[src/rtl/input_conditioner.sv]
// Synchronizes and debounces board buttons and switches, and emits one-cycle rise pulses
// that stay suppressed until the inputs have settled after reset.
module input_conditioner #(
  parameter int unsigned DEBOUNCE_CYCLES = 500000,
  parameter int unsigned CNT_W           = 20
) (
  input  logic       clk,
  input  logic       rst_n,
  input  logic [4:0] btn_raw,
  input  logic [7:0] sw_raw,
  output logic [4:0] btn_level,
  output logic [4:0] btn_press,
  output logic [7:0] sw_level,
  output logic [7:0] sw_rise,
  output logic       any_event,
  output logic       settled
);

  localparam int unsigned NumCh = 13;
  localparam logic [CNT_W-1:0] LastCnt   = CNT_W'(DEBOUNCE_CYCLES - 1);
  localparam logic [CNT_W-1:0] SettleEnd = CNT_W'(DEBOUNCE_CYCLES + 1);

  localparam logic [0:0] StSettle = 1'b0;
  localparam logic [0:0] StRun    = 1'b1;

  // Channel map: [4:0] buttons, [12:5] switches.
  logic [NumCh-1:0] raw;
  logic [NumCh-1:0] s1_q, s2_q;
  logic [NumCh-1:0] stable_q, stable_d;
  logic [NumCh-1:0] pulse_q, pulse_d;
  logic [CNT_W-1:0] cnt_q [NumCh];
  logic [CNT_W-1:0] cnt_d [NumCh];
  logic             any_q, any_d;
  logic [0:0]       state_q, state_d;
  logic [CNT_W-1:0] settle_cnt_q, settle_cnt_d;

  assign raw = {sw_raw, btn_raw};

  always_comb begin
    stable_d = stable_q;
    pulse_d  = '0;
    for (int i = 0; i < NumCh; i++) begin
      cnt_d[i] = cnt_q[i];
      if (s2_q[i] == stable_q[i]) begin
        cnt_d[i] = '0;
      end else if (cnt_q[i] == LastCnt) begin
        stable_d[i] = s2_q[i];
        cnt_d[i]    = '0;
        pulse_d[i]  = s2_q[i] & (state_q == StRun);
      end else begin
        cnt_d[i] = cnt_q[i] + CNT_W'(1);
      end
    end
    // btnS is a game-control button, not a move.
    any_d = |{pulse_d[12:5], pulse_d[3:0]};
  end

  always_comb begin
    state_d      = state_q;
    settle_cnt_d = settle_cnt_q;
    if (state_q == StSettle) begin
      if (settle_cnt_q == SettleEnd) begin
        state_d = StRun;
      end else begin
        settle_cnt_d = settle_cnt_q + CNT_W'(1);
      end
    end
  end

  always_ff @(posedge clk or negedge rst_n) begin
    if (!rst_n) begin
      s1_q         <= '0;
      s2_q         <= '0;
      stable_q     <= '0;
      pulse_q      <= '0;
      any_q        <= 1'b0;
      state_q      <= StSettle;
      settle_cnt_q <= '0;
      for (int i = 0; i < NumCh; i++) cnt_q[i] <= '0;
    end else begin
      s1_q         <= raw;
      s2_q         <= s1_q;
      stable_q     <= stable_d;
      pulse_q      <= pulse_d;
      any_q        <= any_d;
      state_q      <= state_d;
      settle_cnt_q <= settle_cnt_d;
      for (int i = 0; i < NumCh; i++) cnt_q[i] <= cnt_d[i];
    end
  end

  assign btn_level = stable_q[4:0];
  assign sw_level  = stable_q[12:5];
  assign btn_press = pulse_q[4:0];
  assign sw_rise   = pulse_q[12:5];
  assign any_event = any_q;
  assign settled   = (state_q == StRun);

endmodule

[config.mk]
export PLATFORM = asap7
export DESIGN_NAME = input_conditioner
export DESIGN_NICKNAME = d
export VERILOG_FILES = /design/src/rtl/input_conditioner.sv
export SDC_FILE = /design/constraint.sdc
export NUM_CORES = 1
export LEC_CHECK = 0
export BUFFER_PORTS_ARGS = -buffer_cell BUFx2_ASAP7_75t_R
export CORE_MARGIN = 1.5
export CORE_UTILIZATION = 62
export CORNER = TC
export DETAILED_ROUTE_END_ITERATION = 7
export GPL_TIMING_DRIVEN = 0
export PLACE_DENSITY = 0.81
export SYNTH_ARGS = -nofsm -noshare
export SYNTH_HDL_FRONTEND = slang
export SYNTH_SLANG_ARGS = --single-unit
[constraint.sdc]
# times in ps, capacitances in fF
create_clock -name clk -period 490 [get_ports clk]
set_input_delay 49 -clock clk [delete_from_list [all_inputs] [get_ports clk]]
set_output_delay 49 -clock clk [all_outputs]
set_load 2 [all_outputs]
==> results.toml, run 1 <==
[finish]
mostFrequentLayoutCells = "334 x DFFASRHQNx1, 334 x TIEHIx1, 224 x AND3x1"
area_growth_pct = 16.6
diodes = 0
stdcell_area_um2 = 264
drive_gt1_share_pct = 21.5
nets = 1902
nFillCells = 1749

[timing]
worst_slack_ps = 100
finalHoldViolCount = 0
maxSlewViolCount = 0
rsz0062_at_grt = "no"
worstMarginPinSlew_ps = 200
setup_violations = 0
setup_tns_ps = 0
finalCritPeriodShare_pct = 79.5
fmax_ghz = 2.57
worst_clock_skew_ps = 7.31
slew_headroom_pct = 37.6
period_needed_ps = 390

[drt]
first_pass_iters = 4
wl_m4_um = 375
wl_m3_um = 1900
via_per_inst = 7.10
routedWlPerCell_um = 1.79
drt-m2-wl_um = 1320
dr_total_vias = 14576
drtIter0Drc = 369
ant_nets = 0
drc = 0
drt_wl_total_um = 3670

[critical_path]
critPathCaptureType = "register"
r2r_setup_slack_ps = 100
timing.rr.start = "cnt_q[20]"
max_stage_delay_ps = 77
crit_chain = "OR5x1 > OR5x1 > OR3x1 > OR4x1 > XOR2x2 > AND2x2"
start_kind = "register"
reg2reg_depth = 6
cpMostUsedCell = "OR5x1"
crit_slowest_cell = "DFFASRHQNx1"
required_ps = 573
arrival_ps = 472
r2r_end = "cnt_q[39]"
worstSetupPathType = "register to register"
critPathMaxFanout = 6

[synth]
ys_warn_count = 1
synth-async-reset-ratio_pct = 100
synth_seq_cells = 334
synth_xor_area_share_pct = 5.31
synth.cell_area_um2 = 227
synth_simple_gate_area_share_pct = 32.6
yosysUniqueCellTypes = 25
synth_comb_area_leader = "simple AND/OR/NAND/NOR gates"
synthFlopType = "DFFASRHQNx1"
synthAdderAreaFrac_pct = 0
synth_cells = 1411
synth_compound_area_share_pct = 3.42
ys_seq_area_share_pct = 55.9
syn_avg_cell_area_um2 = 0.161

[pwr]
peakVddDrop_mv = 1.79
powerDensity_mw_per_mm2 = 4700
power.leakage_uw = 0.179

[floorplan]
io-pin-count = 43
rows = 70
die_w_um = 22.1
die_area_um2 = 489
core_um2 = 360
chipHeight_um = 22.1
start_util_pct = 62.9

[global_route]
grt_pass1_wl_um = 6210
overflow = 0
grtUsageTotal_pct = 9.25
grt_max_degree = 102
grt_pass1_vias = 13645

[clock_network]
cts_buffers = 40
cts_htree_levels = 2
path_clk_slew_ps = 15
postCtsSetupRepairBufs = 0
clk_path_buf_depth = 3
worstSkewPairLatency_ps = 99
cts.sinks = 334
cts_root_buf = "BUFx4"
cts_tree = "done"

[job]
cap_violations = 0

[placed_design]
place_congestion = 0.557
hpwl_um = 2490
port_buffers = 42
dp_slack_ps = 104
postPlaceCellArea_um2 = 250

[min_path]
min-delay-path-class = "primary input to async pin"

[status]
status = "completed"
## worst max-delay path by stage
stage	to	start
2_1_floorplan	cnt_q[238]	cnt_q[220]
3_3_place_gp	cnt_q[210]	rst_n
3_5_place_dp	cnt_q[39]	cnt_q[20]
4_1_cts	settle_cnt_q[6]	settled
5_1_grt	settle_cnt_q[6]	settled
6_report	cnt_q[39]	cnt_q[20]
## area by class of cell
type | count | area (um^2) | share of cell area [%]
plain buffers | 26 | 1.92 | 0.728
inverters | 98 | 4.29 | 1.62
tie cells | 334 | 14.6 | 5.53
well taps | 140 | 4.08 | 1.54
flip-flops and latches | 334 | 127 | 47.9
repair buffers | 101 | 8.66 | 3.28
multi-input cells | 952 | 93.8 | 35.5
clock inverters | 2 | 0.160 | 0.0607
clock buffers | 65 | 10.2 | 3.85
## cells in the mapped netlist, types with 26 or more instances
library cell | count | share of area, %
AND2x2 | 51 | 2.0
AND3x1 | 224 | 8.6
AND4x1 | 49 | 2.2
AND5x1 | 27 | 1.4
DFFASRHQNx1 | 334 | 56
INVx1 | 98 | 1.9
NAND2x1 | 172 | 6.6
NOR2x1 | 26 | 1.0
OAI21x1 | 45 | 2.3
OR2x2 | 74 | 2.9
OR3x1 | 114 | 4.4
OR4x1 | 42 | 1.9
XOR2x2 | 65 | 4.6
## per-layer routing
| metal | track usage (%) | up-vias | part of all wire, % |
|---|---|---|---|
| M7 | 0 | - | 0 |
| M6 | 0 | 0 | 0 |
| M4 | 2.35 | 66 | 10 |
| M5 | 1.69 | 0 | 2.0 |
| M2 | 22.2 | 8234 | 36 |
| M1 | - | 5504 | - |
| M3 | 19.2 | 772 | 52 |
## sequential cells by signal, summed over array words and instances, names as in the netlist
signal and flops:
any_event 1, cnt_q 260, pulse_q 13, s1_q 13, s2_q 13, settle_cnt_q 20, settled 1, stable_q 13
## through the flow
stage	power [uW]	hold slack [ps]	utilization, %	std cells
6_report	1240	17.0	73.4	2052
4_1_cts	1250	0.630	73.3	2051
5_1_grt	1280	10.8	73.4	2052
3_3_place_gp	572	46.8	68.9	1926
2_1_floorplan	550	27.8	-	1744
3_5_place_dp	576	47.0	69.3	1929
## critical path, delay by kind of cell, from the launching register on
kind	cells	cell delay, ps
xor gates and xnor gates	1	36
DFF	1	77
and+or+nand+nor	5	259
## where the power goes
group	switching, uW	leakage [uW]	internal, uW
sequential	13.0	0.0487	478
combinational	53.0	0.116	29.6
clock	276	0.0138	392
## cells by family (layout without fill, tap and decap cells)
| kind of cell | after synthesis | count (layout) |
|---|---|---|
| flip-flops | 334 | 334 |
| XOR/XNOR | 75 | 75 |
| other | 1 | 334 |
| buffers and inverters | 124 | 292 |
| AO/OA/AOI/OAI | 68 | 68 |
| AND/OR/NAND/NOR | 809 | 809 |
## what timing repair did
item	in CTS	in global routing
hold endpoints to repair	79	1
endpoints found under the setup margin	0	0
hold buffers	55	1
No activity file was read; power rests on OpenSTA's default activity.
==> run 2, diff against run 1 <==
--- a/config.mk
+++ b/config.mk
@@ -7,11 +7,11 @@
 export LEC_CHECK = 0
 export BUFFER_PORTS_ARGS = -buffer_cell BUFx2_ASAP7_75t_R
 export CORE_MARGIN = 1.5
-export CORE_UTILIZATION = 62
+export CORE_UTILIZATION = 56
 export CORNER = TC
 export DETAILED_ROUTE_END_ITERATION = 7
 export GPL_TIMING_DRIVEN = 0
-export PLACE_DENSITY = 0.81
+export PLACE_DENSITY = 0.78
 export SYNTH_ARGS = -nofsm -noshare
 export SYNTH_HDL_FRONTEND = slang
 export SYNTH_SLANG_ARGS = --single-unit
==> constraint.sdc (replaced) <==
# times in ps, capacitances in fF
create_clock -name clk -period 357 [get_ports clk]
set_input_delay 35.7 -clock clk [delete_from_list [all_inputs] [get_ports clk]]
set_output_delay 35.7 -clock clk [all_outputs]
set_load 2 [all_outputs]
==> run 2 against run 1 <==
Against the previous run:
- cell area grew 3.3%
- largest power group unchanged
- total power grew 44%
- via count grew 3.4%
- clock skew shrank 0.12 ps
- critical path depth grew 1
- non-clock buffer count grew 85
- die area grew 9.2%
- core utilization shrank 5.4 points
- clock-buffer cell count grew 6
- sequential power grew 36%
- sequential share of layout area shrank 1.5 points
==> results.toml, run 2 (synthesized netlist as in run 1, its figures left out) <==
[clock_network]
path_clk_slew_ps = 17
cts_htree_levels = 2
cts_tree = "done"
cts_buffers = 41
clk_path_buf_depth = 3
worstSkewPairLatency_ps = 101
cts.sinks = 334
cts_root_buf = "BUFx4"

[pwr]
swShare_pct = 27.0
comb_power_share_pct = 7.7
pwr-share-clk_pct = 54.9
power.net_switching_uw = 482
cellInternalPower_uw = 1300
power.leakage_uw = 0.194
p_seq_share_pct = 37.4
peakVddDrop_mv = 3.50
powerDensity_mw_per_mm2 = 6540

[finish]
nets = 1988
reg_top3 = "cnt_q (260), settle_cnt_q (20)"
area_growth_pct = 20.4
mostFrequentLayoutCells = "334 x DFFASRHQNx1, 334 x TIEHIx1, 224 x AND3x1"
diodes = 0
nFillCells = 1948
largest_reg_flops = 260
largest-register = "cnt_q"
drive_gt1_share_pct = 25.5
stdcell_area_um2 = 273
instances_no_fill = 2150

[floorplan]
chipHeight_um = 23.1
core_um2 = 401
start_util_pct = 56.5
die_area_um2 = 534
io-pin-count = 43
rows = 74
die_w_um = 23.1

[timing]
finalCritPeriodShare_pct = 98.8
hold_slack_ps = 8.18
slew_headroom_pct = 25.9
maxSlewViolCount = 0
period_needed_ps = 353
fmax_ghz = 2.83
finalHoldViolCount = 0
worstMarginPinSlew_ps = 237
setup_violations = 0
worst_clock_skew_ps = 7.18
worst_slack_ps = 4.11
setup_tns_ps = 0

[placed_design]
dp_slack_ps = -23.6
postPlaceCellArea_um2 = 250
placed_cells = 1937
place_congestion = 0.550
port_buffers = 42
hpwl_um = 2490

[status]
status = "completed"

[critical_path]
critPathMaxFanout = 8
arrival_ps = 433
start_kind = "register"
crit_cells = 7
required_ps = 437
max_stage_delay_ps = 72
critPathCaptureType = "register"
critPathTopFamily = "simple AND/OR/NAND/NOR gates"
crit_buf_inv = 1
worstSetupPathType = "register to register"
cpMostUsedCell = "OR4x1"
crit_chain = "OR4x1 > BUFx2 > OR4x1 > OR4x1 > OR3x1 > NAND2x1 > AND3x1"
crit_slowest_cell = "DFFASRHQNx1"
reg2reg_depth = 7

[min_path]
min-delay-path-class = "primary input to async pin"

[drt]
via_per_inst = 7.01
drt_wl_total_um = 3820
drtIter0Drc = 419
drc = 0
first_pass_iters = 4
ant_nets = 0
routedWlPerCell_um = 1.78
dr_total_vias = 15068

[global_route]
grt_max_degree = 102
grt_pass1_vias = 13752
overflow = 0
grtUsageTotal_pct = 8.53
grt_pass1_wl_um = 6320

[job]
cap_violations = 0
[run 2: worst min-delay path, delay by kind of cell]
kind,cells,cell delay (ps)
buf+inv,5,98
[run 2: stage by stage]
stage	utilization [%]	power, uW
after detailed placement	62.3	790
after CTS	67.1	1790
after global placement	62.0	785
final	68.0	1780
after global routing	68.0	1840
after floorplan	-	755
[run 2: worst paths after layout]
check                      startpoint          to  slack [ps]
max in group asynchronous       rst_n     s1_q[1]         251
hold / removal                  rst_n   cnt_q[52]           8
setup / recovery           cnt_q[141]  cnt_q[158]           4
setup reg to reg           cnt_q[141]  cnt_q[158]           4
hold reg to reg               s1_q[7]     s2_q[7]          40
min in group clk            sw_raw[6]    s1_q[11]          20
[run 2: timing repair]
| action | in CTS | in global routing |
|---|---|---|
| endpoints found under the setup margin | 30 | 18 |
| setup buffers | 35 | 37 |
| hold buffers | 69 | 0 |
| hold endpoints to repair | 144 | 0 |
| pin swaps | 14 | 17 |
| resized for setup | 4 | 5 |
[run 2: metal layers]
| layer | up-vias | part of all wire [%] | wire (um) | track usage (%) |
|---|---|---|---|---|
| M1 | 5680 | - | - | - |
| M2 | 8546 | 37 | 1400 | 20.3 |
| M3 | 764 | 52 | 1980 | 17.6 |
| M4 | 78 | 9.2 | 352 | 2.14 |
| M5 | 0 | 2.3 | 89 | 1.83 |
| M6 | 0 | 0 | 0 | 0 |
| M7 | - | 0 | 0 | 0 |
[run 2: cell type report]
cell class	instances	area, um^2	area share [%]
Clock buffer	71	11.2	4.11
Tap cell	148	4.32	1.58
Sequential cell	334	127	46.4
Multi-Input combinational cell	952	93.9	34.4
Inverter	98	4.30	1.58
Clock inverter	1	0.0729	0.0267
Buffer	26	2.10	0.769
Timing Repair Buffer	186	15.8	5.79
Tie cell	334	14.6	5.35
[run 2: power by group through the flow]
stage | clock network, uW | registers (uW) | logic (uW)
finish | 980 | 667 | 137
global route | 1030 | 667 | 146
CTS | 991 | 668 | 129
detailed placement | 0 | 689 | 102
global placement | 0 | 690 | 95.5
floorplan | 0 | 687 | 68.2
